===== src/rtl/ssa_csr_bank.sv =====
`default_nettype none
//==============================================================================
// ssa_csr_bank
// CSR bank, sticky correlation-seen latches and timed channel-read arbiter
// for the spread-spectrum analyzer.
// Revision: 1.0
//==============================================================================
module ssa_csr_bank #(
    parameter int            NCHAN    = 32,
    parameter int            DW       = 32,
    parameter int            AW       = 32,
    parameter logic [AW-1:0] BASE     = 32'hfe00_0000,
    parameter int            NMIRROR  = 3,
    parameter int            TIMEOUT  = 16,
    parameter logic [DW-1:0] ERR_WORD = 32'hdead_beef,
    localparam int           SELW     = (NCHAN > 1) ? $clog2(NCHAN) : 1
) (
    input  logic             clk,
    input  logic             rst,
    input  logic [AW-1:0]    addr,
    input  logic [DW-1:0]    wdata,
    input  logic             write,
    input  logic             read,
    output logic             busy,
    output logic [DW-1:0]    rdata,
    output logic             rvalid,
    input  logic             push_adc,
    input  logic [NCHAN-1:0] cseen_in,
    output logic             run,
    output logic             ch_req,
    output logic [SELW-1:0]  ch_sel,
    output logic [1:0]       ch_word,
    input  logic             ch_ack,
    input  logic [DW-1:0]    ch_rdata,
    output logic             irq
);

    localparam int            TW       = $clog2(TIMEOUT + 1);
    localparam logic [AW-1:0] CSR_END  = AW'(32'h200);
    localparam logic [AW-1:0] BLK_END  = AW'((NMIRROR + 1) * 32'h200);
    localparam logic [8:0]    OFF_RUN  = 9'h100;
    localparam logic [8:0]    OFF_CNT  = 9'h104;
    localparam logic [8:0]    OFF_CSN  = 9'h108;
    localparam logic [8:0]    OFF_STAT = 9'h10C;
    localparam logic [8:0]    OFF_LIM  = 9'h110;
    localparam logic [8:0]    OFF_ICTL = 9'h114;
    localparam logic [8:0]    OFF_CIEN = 9'h118;

    typedef enum logic [1:0] {
        ST_IDLE  = 2'd0,
        ST_FETCH = 2'd1,
        ST_RESP  = 2'd2
    } state_e;

    state_e            state_q, state_d;
    logic [DW-1:0]     rdata_q, rdata_d;
    logic [SELW-1:0]   sel_q, sel_d;
    logic [1:0]        word_q, word_d;
    logic [TW-1:0]     tcnt_q, tcnt_d;
    logic [DW-1:0]     run_q, run_d;
    logic [DW-1:0]     count_q, count_d;
    logic [DW-1:0]     limit_q, limit_d;
    logic [NCHAN-1:0]  cseen_q, cseen_d;
    logic [NCHAN-1:0]  cien_q, cien_d;
    logic [1:0]        ictl_q, ictl_d;
    logic              done_q, done_d;
    logic              err_q, err_d;
    logic              irq_q, irq_d;
    logic              err_set, done_set;

    logic [AW-1:0]     off;
    logic [8:0]        roff;
    logic              in_blk, is_csr, is_chan, chan_ok;
    logic              wr_csr;
    logic [DW-1:0]     csr_rval;

    // Mirrored channel windows all alias onto off[8:0] because each is 0x200 wide.
    assign off     = addr - BASE;
    assign roff    = off[8:0];
    assign in_blk  = (addr >= BASE) && (off < BLK_END);
    assign is_csr  = in_blk && (off < CSR_END);
    assign is_chan = in_blk && !is_csr;
    assign chan_ok = is_chan && (32'(off[8:4]) < 32'(NCHAN));
    assign wr_csr  = write && is_csr;

    always_comb begin
        csr_rval = '0;
        if (is_csr) begin
            case (roff)
                OFF_RUN:  csr_rval = run_q;
                OFF_CNT:  csr_rval = count_q;
                OFF_CSN:  csr_rval = DW'(cseen_q);
                OFF_STAT: csr_rval = DW'({err_q, done_q});
                OFF_LIM:  csr_rval = limit_q;
                OFF_ICTL: csr_rval = DW'(ictl_q);
                OFF_CIEN: csr_rval = DW'(cien_q);
                default:  csr_rval = '0;
            endcase
        end
    end

    // Read FSM
    always_comb begin
        state_d = state_q;
        rdata_d = rdata_q;
        sel_d   = sel_q;
        word_d  = word_q;
        tcnt_d  = tcnt_q;
        err_set = 1'b0;
        case (state_q)
            ST_IDLE: begin
                if (read && chan_ok) begin
                    state_d = ST_FETCH;
                    sel_d   = off[4 +: SELW];
                    word_d  = addr[3:2];
                    tcnt_d  = '0;
                end else if (read && in_blk) begin
                    state_d = ST_RESP;
                    rdata_d = csr_rval;
                end
            end
            ST_FETCH: begin
                if (ch_ack) begin
                    state_d = ST_RESP;
                    rdata_d = ch_rdata;
                end else if (tcnt_q == TW'(TIMEOUT - 1)) begin
                    state_d = ST_RESP;
                    rdata_d = ERR_WORD;
                    err_set = 1'b1;
                end else begin
                    tcnt_d = tcnt_q + 1'b1;
                end
            end
            ST_RESP: begin
                state_d = ST_IDLE;
                rdata_d = '0;
            end
            default: state_d = ST_IDLE;
        endcase
    end

    // CSR next state
    always_comb begin
        run_d    = run_q;
        count_d  = count_q;
        limit_d  = limit_q;
        ictl_d   = ictl_q;
        cien_d   = cien_q;
        done_set = 1'b0;
        if (wr_csr && roff == OFF_RUN)  run_d   = wdata;
        if (wr_csr && roff == OFF_LIM)  limit_d = wdata;
        if (wr_csr && roff == OFF_ICTL) ictl_d  = wdata[1:0];
        if (wr_csr && roff == OFF_CIEN) cien_d  = wdata[NCHAN-1:0];
        if (wr_csr && roff == OFF_CNT) begin
            count_d = wdata;
        end else if (push_adc && run && count_q != '1) begin
            count_d = count_q + DW'(1);
            // Auto-stop overrides any same-cycle CPU write to GLOBAL_RUN.
            if (limit_q != '0 && count_d == limit_q) begin
                run_d    = '0;
                done_set = 1'b1;
            end
        end
        cseen_d = (cseen_q & ~((wr_csr && roff == OFF_CSN) ? wdata[NCHAN-1:0] : '0)) | cseen_in;
        done_d  = (done_q & ~(wr_csr && roff == OFF_STAT && wdata[0])) | done_set;
        err_d   = (err_q  & ~(wr_csr && roff == OFF_STAT && wdata[1])) | err_set;
        irq_d   = (|(cseen_q & cien_q)) | (done_q & ictl_q[0]) | (err_q & ictl_q[1]);
    end

    always_ff @(posedge clk or negedge rst) begin
        if (!rst) begin
            state_q <= ST_IDLE;
            rdata_q <= '0;
            sel_q   <= '0;
            word_q  <= '0;
            tcnt_q  <= '0;
            run_q   <= '0;
            count_q <= '0;
            limit_q <= '0;
            cseen_q <= '0;
            cien_q  <= '0;
            ictl_q  <= '0;
            done_q  <= 1'b0;
            err_q   <= 1'b0;
            irq_q   <= 1'b0;
        end else begin
            state_q <= state_d;
            rdata_q <= rdata_d;
            sel_q   <= sel_d;
            word_q  <= word_d;
            tcnt_q  <= tcnt_d;
            run_q   <= run_d;
            count_q <= count_d;
            limit_q <= limit_d;
            cseen_q <= cseen_d;
            cien_q  <= cien_d;
            ictl_q  <= ictl_d;
            done_q  <= done_d;
            err_q   <= err_d;
            irq_q   <= irq_d;
        end
    end

    assign busy    = (state_q != ST_IDLE);
    assign rvalid  = (state_q == ST_RESP);
    assign rdata   = rvalid ? rdata_q : '0;
    assign ch_req  = (state_q == ST_FETCH);
    assign ch_sel  = sel_q;
    assign ch_word = word_q;
    assign run     = |run_q;
    assign irq     = irq_q;

endmodule
`default_nettype wire


===== config.mk =====
export PLATFORM = ihp-sg13g2
export DESIGN_NAME = ssa_csr_bank
export DESIGN_NICKNAME = d
export VERILOG_FILES = /design/src/rtl/ssa_csr_bank.sv
export SDC_FILE = /design/constraint.sdc
export NUM_CORES = 1
export LEC_CHECK = 0
export BUFFER_PORTS_ARGS = -buffer_cell sg13g2_buf_1
export CAP_MARGIN = 20
export CORE_MARGIN = 25
export CORE_UTILIZATION = 57
export CTS_BUF_LIST = sg13g2_buf_8
export DETAILED_ROUTE_END_ITERATION = 16
export GPL_ROUTABILITY_DRIVEN = 0
export HOLD_SLACK_MARGIN = 0.12
export PLACE_DENSITY = 0.81
export SLEW_MARGIN = 20
export SYNTH_ARGS = -nofsm -noshare
export SYNTH_HDL_FRONTEND = slang
export SYNTH_SLANG_ARGS = --single-unit

===== constraint.sdc =====
create_clock -name clk -period 5.8 [get_ports clk]
set_clock_uncertainty 0.15 [all_clocks]
set_input_delay 0.29 -clock clk [delete_from_list [all_inputs] [get_ports clk]]
set_output_delay 0.29 -clock clk [all_outputs]
set_load 0.01 [all_outputs]

# Word level (Yosys, flattened, before mapping)
# Index checks and enable logic that the tools add are counted.
[op_classes] order_cmp=3 n_eq_ne=19 addsub=3 n_mux=30 reduce_logical=31 bitwise=14
[op_table] operator="two-way mux 32 bit" n=13
[op_table] operator="one-hot mux 32 bit (7 select lines)" n=1
[op_table] operator="one-hot mux 32 bit (3 select lines)" n=1
[op_table] operator="bitwise AND 32 bit" n=2
[op_table] operator="OR reduction 32 bit" n=2
[op_table] operator="equality test 9 bit (second input constant)" n=7
[op_table] operator="adder 32 x 1 -> 32 bit (second input constant)" n=1
[op_table] operator="equality test 32 bit" n=1
[op_table] operator="greater-or-equal comparator 32 bit (second input constant)" n=1
[op_table] operator="< comparator 32 x 10 -> 1 bit (second input constant)" n=1
[op_table] operator="< comparator 32 x 12 -> 1 bit (second input constant)" n=1
[op_table] operator="!= test 32 bit (second input constant)" n=1
[op_table] operator="NOT 32 bit" n=1
[op_table] operator="bitwise OR 32 bit" n=1
[op_table] operator="nonzero test 32 bit" n=1
[op_table] operator="subtractor 32 bit (second input constant)" n=1
[op_table] operator="logical AND 1 bit" n=18
[op_table] operator="two-way mux 5 bit" n=3
[op_table] operator="!= test 2 bit (second input constant)" n=5
[op_table] operator="one-hot mux 5 bit (2 select lines)" n=1
[op_table] operator="two-way mux 2 bit" n=4
[op_table] operator="AND reduction 4 bit" n=2
[op_table] operator="two-way mux 1 bit" n=6
[op_table] operator="nonzero test 2 bit" n=3
[op_table] operator="14 further kinds" n=22
[totals] wordCells=114 input_bits=134 ff_bits=211

# Logic depth before layout (Yosys ltp)
# Gate-level depths: netlist (run 1).
[depth] ltp_word=10 depth_mapped=12 depth_no_buf=8

# Least setup slack after synthesis (run 1)
# No wires, ideal clock.
[synth_timing] path_type="register to register" start="reg count_q[20]" end="reg run_q[0]" setup_slack_ns=3.705 arrival_time_ns=1.822 path_stages_with_launch=12 required_time_ns=5.527 path_cell_list="dfrbpq_1 -> buf_1 -> nand3_1 -> nor4_1 -> and4_1 -> buf_1 -> mux2_1 -> a22oi_1 -> nand2b_1 -> nor4_2 -> buf_8 -> a21oi_1"
[synth_between] elab_chain_cells=6 elab_cells_between_ends=8
[synth_rtl] item="from (decl)" line="61" rtl="logic [DW-1:0] count_q, count_d;"
[synth_rtl] item="from (signal assigned)" line="193" rtl="count_q <= count_d;"
[synth_rtl] item="adder 32 x 1 -> 32 bit" line="157" rtl="count_d = count_q + DW'(1);"
[synth_rtl] item="equality test 32 bit" line="159" rtl="if (limit_q != '0 && count_d == limit_q) begin"
[synth_rtl] item="logical AND 1 bit" line="159"
[synth_rtl] item="two-way mux 32 bit" line="159"
[synth_rtl] item="two-way mux 32 bit (*)" line="156" rtl="end else if (push_adc && run && count_q != '1) begin"
[synth_rtl] item="two-way mux 32 bit (*)" line="154" rtl="if (wr_csr && roff == OFF_CNT) begin"
[synth_rtl] item="via run_d[0]" line="60" rtl="logic [DW-1:0] run_q, run_d;"
[synth_rtl] item="to (signal assigned)" line="192" rtl="run_q <= run_d;"
[synth_rtl] item="to (decl)" line="60"
# Mark *: on every way through the listed nets, which the timed path passes. The rest lies on a longest branch.
# A chain may end at the register's enable or synchronous reset.

# Worst setup path in the final report (run 1)
[layout_timing] start="in addr[6]" end="reg rdata_q[17]"
[layout_between] elab_chain_cells=9 elab_cells_between_ends=25
[layout_rtl] item="from (decl)" line="20" rtl="input logic [AW-1:0] addr,"
[layout_rtl] item="subtractor 32 bit" line="78" rtl="assign off = addr - BASE;"
[layout_rtl] item="< comparator 32 x 12 -> 1 bit" line="80" rtl="assign in_blk = (addr >= BASE) && (off < BLK_END);"
[layout_rtl] item="logical AND 1 bit" line="80"
[layout_rtl] item="logical AND 1 bit" line="81" rtl="assign is_csr = in_blk && (off < CSR_END);"
[layout_rtl] item="logical NOT 1 bit" line="82" rtl="assign is_chan = in_blk && !is_csr;"
[layout_rtl] item="logical AND 1 bit" line="82"
[layout_rtl] item="logical AND 1 bit" line="112" rtl="if (read && chan_ok) begin"
[layout_rtl] item="!= test 2 bit (no source line)"
[layout_rtl] item="AND reduction 4 bit (no source line)"
[layout_rtl] item="to (signal assigned)" line="188" rtl="rdata_q <= rdata_d;"
[layout_rtl] item="to (decl)" line="56" rtl="logic [DW-1:0] rdata_q, rdata_d;"
# Parallel ways exist; a longest one is shown, timed or not. The select of a mux whose other input is x is not followed.

==> results of run 1 <==
## metal layers
| layer | part of all wire [%] | global-route usage, % | vias to the layer above |
|---|---|---|---|
| Metal5 | 0.72 | 0.188 | - |
| Metal4 | 8.3 | 0.968 | 36 |
| Metal3 | 42 | 18.6 | 663 |
| Metal2 | 49 | 31.5 | 5321 |
| Metal1 | - | - | 5247 |
## cell families (layout without fill, tap and decap cells)
| logic type | after synthesis | in the layout |
|---|---|---|
| xor+xnor | 54 | 54 |
| simple gates | 469 | 469 |
| buf+inv | 142 | 409 |
| flops | 211 | 211 |
| mux | 102 | 102 |
| compound gates | 301 | 301 |
## path summary, 6_finish.rpt
kind                            start     endpoint  slack, ps  cells after the start
max reg2reg                count_q[2]    run_q[27]       2910                     10
min                         wdata[21]    run_q[21]        140                      3
max                           addr[6]  rdata_q[17]       2820                     12
min reg2reg                 tcnt_q[4]    tcnt_q[4]        140                      1
max in group asynchronous         rst   rdata_q[2]       3900                      7
min in group asynchronous         rst  cseen_q[22]        220                      1
## flip-flops by register name, summed over array words and instances, names as in the netlist
register  cells
run_q        32
count_q      32
cseen_q      32
tcnt_q        5
irq           1
ictl_q        2
cien_q       32
rdata_q      32
ch_word       2
err_q         1
done_q        1
limit_q      32
state_q       2
ch_sel        5
## layout by cell type, fill, tap and decap left out, drive strengths merged, types with 27 or more instances in the layout
cell type	instances
buf	332
dfrbpq	211
nand2	168
mux2	101
a21oi	89
o21ai	79
nor2	68
a22oi	58
and2	51
dlygate4sd3	49
a21o	39
a221oi	36
nand4	32
nor4	32
xnor2	28
inv	28
nor3	27
## final cells by class
type / count / area share [%]
repair buffers: 348 / 12.3
inverters: 27 / 0.608
clock buffers: 33 / 3.22
flip-flops and latches: 211 / 42.7
multi-input cells: 926 / 41.1
clock inverters: 1 / 0.0450
## what timing repair did
item	CTS	global route
hold endpoints to repair	50	0
hold buffers	49	0
gates resized for setup	0	0
## stage by stage
step                worst slack (ps)  utilization (%)  cell area, sq um
global route                    2700             66.1             24200
floorplan                       3700                -             21500
detailed placement              2900             61.8             22600
finish                          2820             66.1             24200
global placement                2940             61.8             22600
CTS                             2940             66.1             24200
## power groups by stage
stage          registers, mW  clock network [mW]  logic, mW
2_1_floorplan           1.96                   0     0.0311
3_3_place_gp            1.96                   0     0.0957
3_5_place_dp            1.96                   0     0.0972
4_1_cts                 1.94               0.776      0.118
5_1_grt                 1.94               0.828      0.129
6_report                1.94               0.781      0.120
## worst max-delay path: cells and delay by family
kind | cells | cell delay (ps)
buffers and inverters | 5 | 1190
AO/OA/AOI/OAI | 4 | 460
AND/OR/NAND/NOR | 3 | 1020
==> results.yml, run 1 <==
logic_synthesis:
  synthTopCellsByCount: "dfrbpq_1 (211), nand2_1 (167), mux2_1 (101)"
  synth.most_common_cell: "dfrbpq_1"
  synth.largest_area_cell: "dfrbpq_1"
  synth_xor_area_share_pct: 3.65
  ys_top_cells_by_area: "dfrbpq_1 (48%), mux2_1 (8.5%), nand2_1 (5.6%)"
  syn_avg_cell_area_sq_um: 16.8
  synth-simple-area-share_pct: 19.2
  syn_area_sq_um: 21500
  syn_nets: 1413
  synthesis.instances: 1279
  netlist.area_leader.share_pct: 48.2
  ys_ff_latch: 211
  synth_compound_area_share_pct: 14.8
  muxShareOfSynthArea_pct: 8.72
  synth_comb_area_leader: "simple AND/OR/NAND/NOR gates"
  yosysWarnings: 1
  synth.yosys.seq_area_share_pct: 48.2
  synth_ff_type: "dfrbpq_1"
  synth_cell_types: 33
grt:
  track_usage_pct: 12.4
  grt_max_degree: 9
  grt_pass1_vias: 10800
  antenna_found_initial: 0
  grt_overflow: 0
  grt_pass1_wl_mm: 84.3
route:
  wire_per_inst_um: 37.0
  route.metal3.wl_mm: 24.0
  wl_metal4_mm: 4.75
  drc: 0
  wl_mm: 57.2
  metal2_length_mm: 28.1
  dr.pass1.iters: 5
  drt_iter0_drc: 992
  num_vias: 11300
  postRouteAntennaNets: 0
  via_per_inst: 7.29
run_status:
  status: "finished clean"
timing:
  rsz0062_at_grt: "false"
  holdWs_ps: 139
  drv_slew: 0
  setup_viol: 0
  fin_crit_sh_pct: 51.5
  max_freq_ghz: 0.335
  slew_headroom_pct: 63.0
  final.setup.tns_ps: 0
  drv_fanout: 0
  fin_crit_ps: 2980
  hold_viol_final: 0
  worst_slew_pin_slew_ps: 928
clock_tree:
  clock_sinks: 211
  cts_setup_buffers: 0
  clockBufferDepth: 3
  clk_pin_slew_ps: 30
  htreeDepth: 2
  cts_root_buf: "buf_8"
  clock_latency_ps: 280
  cts_inserted_buffers: 32
  cts_tree: "built"
place:
  dp_hpwl_mm: 45.7
  portBuffers: 177
  placedCellCount: 1463
worst_setup_path:
  crit_path_start_kind: "primary input"
  crit_fanout: 8
  critPathMaxStageDelay_ps: 600
  crit_chain: "dlygate4sd3_1 > buf_1 > nor3_1 > nand3b_1 > nor3_1 > buf_1 > buf_1 > buf_1 > a22oi_1 > a21oi_1 > a21oi_1 > o21ai_1"
  critical_path_required_ps: 5780
  critical_path_class: "in2reg"
  cp_common_cell: "buf_1"
  crit_slowest_cell: "nor3_1"
  critPathCaptureType: "register"
  cp_data_arrival_time_ps: 2960
finish:
  drive_above_1_share_pct: 2.52
  area_delta_synth_final_pct: 12.7
  final_cells: 1546
  regArea_sq_um: 10300
  layout.nets: 1680
  diodes: 0
  n_fill_cell: 1763
  multi_input_area_sq_um: 9940
die:
  die_h_um: 244
  die_area_sq_um: 59500
  initial_utilization_pct: 58.7
  core_sq_um: 36600
  pin_count: 178
  die-width_um: 244
  tap_cells: 0
  fp-row-count: 50
power_and_ir_drop:
  power_mw: 2.84
  swShare_pct: 15.2
  p_per_area_nw_per_um2: 117
  power.switching_mw: 0.431
  vdd.ir_drop.worst_mv: 4.13
  p_seq_share_pct: 68.3
  p_comb_share_pct: 4.2
  intPower_mw: 2.41
  clkPwrFrac_pct: 27.5
  power_leakage_nw: 910
min_path:
  hp-class: "in2reg"
run:
  max_cap_viol_count: 0
Power figures use the tool's default switching activity.
==> run 2: changes to the inputs <==
--- a/config.mk
+++ b/config.mk
@@ -5,15 +5,16 @@
 export SDC_FILE = /design/constraint.sdc
 export NUM_CORES = 1
 export LEC_CHECK = 0
+export ABC_AREA = 1
 export BUFFER_PORTS_ARGS = -buffer_cell sg13g2_buf_1
 export CAP_MARGIN = 20
 export CORE_MARGIN = 25
-export CORE_UTILIZATION = 57
+export CORE_UTILIZATION = 53
 export CTS_BUF_LIST = sg13g2_buf_8
 export DETAILED_ROUTE_END_ITERATION = 16
 export GPL_ROUTABILITY_DRIVEN = 0
 export HOLD_SLACK_MARGIN = 0.12
-export PLACE_DENSITY = 0.81
+export PLACE_DENSITY = 0.79
 export SLEW_MARGIN = 20
 export SYNTH_ARGS = -nofsm -noshare
 export SYNTH_HDL_FRONTEND = slang
==> constraint.sdc (replaced) <==
create_clock -name clk -period 2.61 [get_ports clk]
set_clock_uncertainty 0.15 [all_clocks]
set_input_delay 0.1305 -clock clk [delete_from_list [all_inputs] [get_ports clk]]
set_output_delay 0.1305 -clock clk [all_outputs]
set_load 0.01 [all_outputs]
==> run 2 against run 1 <==
- the flow now finishes with violations (negative setup slack)
- non-clock buffer count increased by 266
- clock-buffer cell count unchanged
- synthesized cell count increased by 15%
- critical path depth increased by 15
- cell count increased by 32%
- power increased by 120%
- highest routed layer unchanged
==> results.yml, run 2 <==
grt:
  track_usage_pct: 13.0
  grt_pass1_vias: 12900
  grt_pass1_wl_mm: 93.8
  antenna_found_initial: 0
  grt_overflow: 0
  grt_max_degree: 9
route:
  num_vias: 13400
  drt_iter0_drc: 1218
  postRouteAntennaNets: 0
  wire_per_inst_um: 31.2
  wl_mm: 63.9
  via_per_inst: 6.53
  dr.pass1.iters: 5
  drc: 0
worst_setup_path:
  critical_path_class: "reg2reg"
  r2r_cells: 27
  cp-endpoint: "run_q[30]"
  crit_path_start_kind: "register"
  startpoint: "count_q[0]"
  critPathCaptureType: "register"
  r2r_start: "count_q[0]"
  r2r_end: "run_q[30]"
  cp_data_arrival_time_ps: 3090
  critical_path_required_ps: 2620
  crit_fanout: 8
  r2r_slack_ps: -480
die:
  initial_utilization_pct: 54.3
  die_h_um: 250
  core_sq_um: 39200
  tap_cells: 0
  die-width_um: 250
  fp-row-count: 52
  die_area_sq_um: 62700
  pin_count: 178
logic_synthesis:
  syn_nets: 1607
  ys_top_cells_by_area: "dfrbpq_1 (49%), nand2_1 (12%), o21ai_1 (8.4%)"
  synth_cell_types: 32
  ys_ff_latch: 211
  yosysWarnings: 1
  synth.largest_area_cell: "dfrbpq_1"
  synthesis.instances: 1473
  netlist.area_leader.share_pct: 48.5
  synth_ff_type: "dfrbpq_1"
  syn_area_sq_um: 21300
  synth.most_common_cell: "nand2_1"
  syn_avg_cell_area_sq_um: 14.5
  synthTopCellsByCount: "nand2_1 (340), dfrbpq_1 (211), o21ai_1 (196)"
  synth.yosys.seq_area_share_pct: 48.5
finish:
  drive_above_1_share_pct: 8.65
  layout.nets: 2181
  final_cells: 2047
  finalInstanceArea_sq_um: 27900
  diodes: 0
  area_delta_synth_final_pct: 30.9
  final_common_cell: "buf_1"
  mostFrequentLayoutCells: "buf_1 (429), nand2_1 (305), dfrbpq_1 (208)"
power_and_ir_drop:
  power_leakage_nw: 923
  p_per_area_nw_per_um2: 225
  power_mw: 6.28
  vdd.ir_drop.worst_mv: 7.78
run_status:
  violations: "negative setup slack"
  status: "finished with violations"
place:
  portBuffers: 177
  dpl_cell_area_sq_um: 24100
  dp_hpwl_mm: 47.5
  placedCellCount: 1841
clock_tree:
  clockBufferDepth: 3
  clock_latency_ps: 280
  htreeDepth: 2
  clock_sinks: 211
  cts_tree: "built"
  clk_pin_slew_ps: 30
  cts_root_buf: "buf_8"
  cts_inserted_buffers: 32
timing:
  rsz0062_at_grt: "true"
  slew_headroom_pct: 83.6
  holdWs_ps: 132
  fin_crit_sh_pct: 118
  hold_viol_final: 0
  layout_setup_ws_ps: -476
  fin_crit_ps: 3090
  setup_viol: 65
  drv_slew: 0
  worst_slew_pin_slew_ps: 412
  drv_fanout: 0
  max_freq_ghz: 0.324
min_path:
  hold_depth: 1
  hp-class: "reg2reg"
run:
  max_cap_viol_count: 0
==> run 2: cell types whose count changed after synthesis, moves of 39 or more <==
| cell | previous run | this run |
|---|---|---|
| and2_1 | 51 | 10 |
| nand2_1 | 167 | 340 |
| o21ai_1 | 79 | 196 |
| nand2b_1 | 17 | 72 |
| inv_1 | 27 | 138 |
| mux2_1 | 101 | 4 |
| nand3_1 | 22 | 61 |
| a21oi_1 | 89 | 33 |
==> run 2: layout make-up <==
class	instances	area (sq um)
Inverter	139	780
Timing Repair Buffer	614	6290
Sequential cell	211	10300
Multi-Input combinational cell	1049	9670
Clock inverter	1	10.9
Clock buffer	33	778
Fill cell	1772	11400
==> run 2: logic make-up (layout without fill, tap and decap cells) <==
family	count (synthesis)	in the layout	synth area share [%]
muxes	4	4	0.341
xor gates and xnor gates	28	28	1.91
and+or+nand+nor	693	693	27.3
DFF	211	211	48.5
AOI/OAI and AO/OA	324	324	14.9
buffers and inverters	213	787	6.97
==> run 2: what timing repair did <==
action | in CTS | in global routing
resized for setup | 37 | 32
pin swaps | 17 | 22
setup endpoints to repair | 65 | 70
setup buffers | 23 | 11
endpoints found under the hold margin | 197 | 0
hold buffers | 143 | 0
==> run 2: where the power goes <==
part,internal (mW),total [mW],switching [mW]
Sequential,4.22,4.22,0.000176
Combinational,0.147,0.288,0.141
Clock,0.936,1.77,0.833
==> run 2: worst max-delay path, stage by stage (launching register included) <==
cell and delay, ps:
dfrbpq_2 190, nand2_2 70, nor3_2 90, nand4_1 170
nor3_2 140, buf_1 140, buf_1 140, nand2_1 70
nand2b_1 40, and2_1 100, nor2_1 50, nor3_1 190
nand2_2 120, nor2_2 80, nor2b_2 120, nand3_1 90
nor2b_2 90, nand3_1 90, nor3_1 90, inv_1 70
nor3_2 100, nand3_1 110, nor2_1 80, nand2_1 80
nor2_2 80, buf_8 110, buf_16 80, nor2b_2 30
==> run 2: layer usage <==
metal / routed length, um / vias up / track usage, %
Metal1: - / 6243 / -
Metal2: 29200 / 6270 / 31.3
Metal3: 28600 / 827 / 20.7
Metal4: 6070 / 17 / 1.41
Metal5: 75 / - / 0
==> run 2: how the worst min path moves through the flow <==
stage / start / end / slack, ps
2_1_floorplan: rst / ch_sel[0] / 80
3_3_place_gp: tcnt_q[4] / tcnt_q[4] / 120
3_5_place_dp: tcnt_q[4] / tcnt_q[4] / 120
4_1_cts: addr[3] / ictl_q[1] / 120
5_1_grt: tcnt_q[4] / tcnt_q[4] / 140
6_report: tcnt_q[4] / tcnt_q[4] / 130
==> run 2: stage by stage <==
stage | setup slack [ps] | TNS, ps | utilization (%)
2_1_floorplan | -664 | -39970 | -
3_3_place_gp | -327 | -18700 | 61.4
3_5_place_dp | -523 | -32040 | 61.4
4_1_cts | -435 | -26600 | 70.3
5_1_grt | -753 | -46010 | 71.0
6_report | -476 | -29280 | 71.0
==> run 3: changes to the inputs <==
--- a/config.mk
+++ b/config.mk
@@ -10,7 +10,7 @@
 export CAP_MARGIN = 20
 export CORE_MARGIN = 25
 export CORE_UTILIZATION = 53
-export CTS_BUF_LIST = sg13g2_buf_8
+export CTS_BUF_LIST = sg13g2_buf_4 sg13g2_buf_8 sg13g2_buf_16
 export DETAILED_ROUTE_END_ITERATION = 16
 export GPL_ROUTABILITY_DRIVEN = 0
 export HOLD_SLACK_MARGIN = 0.12
==> run 3 against run 2 <==
- the run still ends with negative setup slack unresolved
- sequential power is essentially flat
- combinational power is essentially flat
- worst hold slack lost 2.0 ps
- critical path type unchanged
- critical endpoint is now count_q[31]
- highest routed layer unchanged
==> results.yml, run 3 (synthesized netlist as in run 2, its figures left out) <==
clock_tree:
  clk_pin_slew_ps: 30
  cts_tree: "built"
  clock_sinks: 211
  cts_inserted_buffers: 32
  clockBufferDepth: 3
  cts_root_buf: "buf_8"
  clock_latency_ps: 310
  htreeDepth: 2
worst_setup_path:
  crit_path_start_kind: "register"
  crit_chain: "nand2_2 > nor3_2 > nand4_1 > nor3_2 > nand4_1 > nor3_2 > nand4_1 > buf_2 > nor3_2 > nand4_1 > nor3_2 > nand4_1 > buf_2 > nor3_2 > buf_1 > nand4_1 > buf_2 > nand2_2 > nor2_2 > buf_8 > buf_8 > nand3_1 > nand3_1"
  cp_data_arrival_time_ps: 3180
  crit_slowest_cell: "dfrbpq_2"
  worst-path-buf-inv: 6
  crit_fanout: 8
  crit_family: "simple AND/OR/NAND/NOR gates"
  critPathCaptureType: "register"
  critical_path_required_ps: 2640
  critPathMaxStageDelay_ps: 190
  critical_path_class: "reg2reg"
place:
  dp_hpwl_mm: 47.5
  placedCellCount: 1841
  portBuffers: 177
  dpl_cell_area_sq_um: 24100
route:
  postRouteAntennaNets: 0
  wl_metal4_mm: 5.86
  drc: 0
  drt_iter0_drc: 1397
  wire_per_inst_um: 31.5
  num_vias: 13500
  wl_mm: 64.6
  metal2_length_mm: 30.0
  dr.pass1.iters: 5
  route.metal3.wl_mm: 28.6
  via_per_inst: 6.57
timing:
  rsz0062_at_grt: "true"
  worst_slew_pin_slew_ps: 428
  hold_viol_final: 0
  max_freq_ghz: 0.317
  final.setup.tns_ps: -33610
  layout_setup_ws_ps: -543
  fin_crit_sh_pct: 121
  setup_viol: 65
  drv_slew: 0
  slew_headroom_pct: 82.9
  drv_fanout: 0
  fin_crit_ps: 3150
finish:
  final_cells: 2050
  final_core_util_pct: 72.6
  mostFrequentLayoutCells: "buf_1 (435), nand2_1 (306), dfrbpq_1 (208)"
  diodes: 0
  layout.nets: 2184
  drive_above_1_share_pct: 8.24
  area_delta_synth_final_pct: 33.8
  final_common_cell: "buf_1"
  finalInstanceArea_sq_um: 28500
grt:
  track_usage_pct: 13.2
  antenna_found_initial: 0
  grt_pass1_vias: 12900
  grt_max_degree: 9
  grt_overflow: 0
  grt_pass1_wl_mm: 95.2
power_and_ir_drop:
  vdd.ir_drop.worst_mv: 14.0
  power_mw: 7.23
  power_leakage_nw: 907
  p_per_area_nw_per_um2: 254
die:
  fp-row-count: 52
  tap_cells: 0
  die_area_sq_um: 62700
  pin_count: 178
  die-width_um: 250
  die_h_um: 250
  initial_utilization_pct: 54.3
  core_sq_um: 39200
run:
  max_cap_viol_count: 0
min_path:
  hp-class: "reg2reg"
run_status:
  violations: "negative setup slack"
  status: "finished with violations"
==> run 3: final timing paths <==
kind                             from     endpoint  slack [ps]  depth (start not counted)
min                         tcnt_q[4]    tcnt_q[4]         130                          1
max in group asynchronous         rst    tcnt_q[1]        1060                          5
max reg2reg                count_q[0]  count_q[31]        -540                         23
min in group asynchronous         rst   limit_q[4]         450                          2
min reg2reg                 tcnt_q[4]    tcnt_q[4]         130                          1
max                        count_q[0]  count_q[31]        -540                         23
==> run 3: area by class of cell <==
class,instances,area (sq um)
Fill cell,1700,10700
Sequential cell,211,10300
Multi-Input combinational cell,1049,9660
Timing Repair Buffer,617,6290
Clock buffer,34,1430
Inverter,139,775
==> run 3: through the flow <==
| step | hold slack [ps] | setup WS [ps] |
|---|---|---|
| global placement | 117 | -327 |
| CTS | 125 | -432 |
| finish | 130 | -543 |
| floorplan | 77.3 | -664 |
| global route | 138 | -738 |
| detailed placement | 121 | -523 |
==> run 3: layer usage <==
| layer | GRT usage, % | part of all wire [%] | vias to the layer above |
|---|---|---|---|
| Metal1 | - | - | 6254 |
| Metal2 | 32.5 | 47 | 6355 |
| Metal3 | 20.8 | 44 | 855 |
| Metal4 | 0.959 | 9.1 | 13 |
| Metal5 | 0 | 0.16 | - |
==> run 3: repair_timing <==
action | in CTS | in global routing
setup buffers | 21 | 13
endpoints found under the hold margin | 202 | 0
endpoints found under the setup margin | 65 | 69
resized for setup | 35 | 23
hold buffers | 145 | 0
pin swaps | 18 | 27
==> run 3: where the power goes <==
group / internal (mW) / switching [mW] / total [mW]
combinational: 0.147 / 0.141 / 0.289
sequential: 4.23 / 0.000184 / 4.23
clock: 1.74 / 0.970 / 2.72
total: 6.12 / 1.11 / 7.23
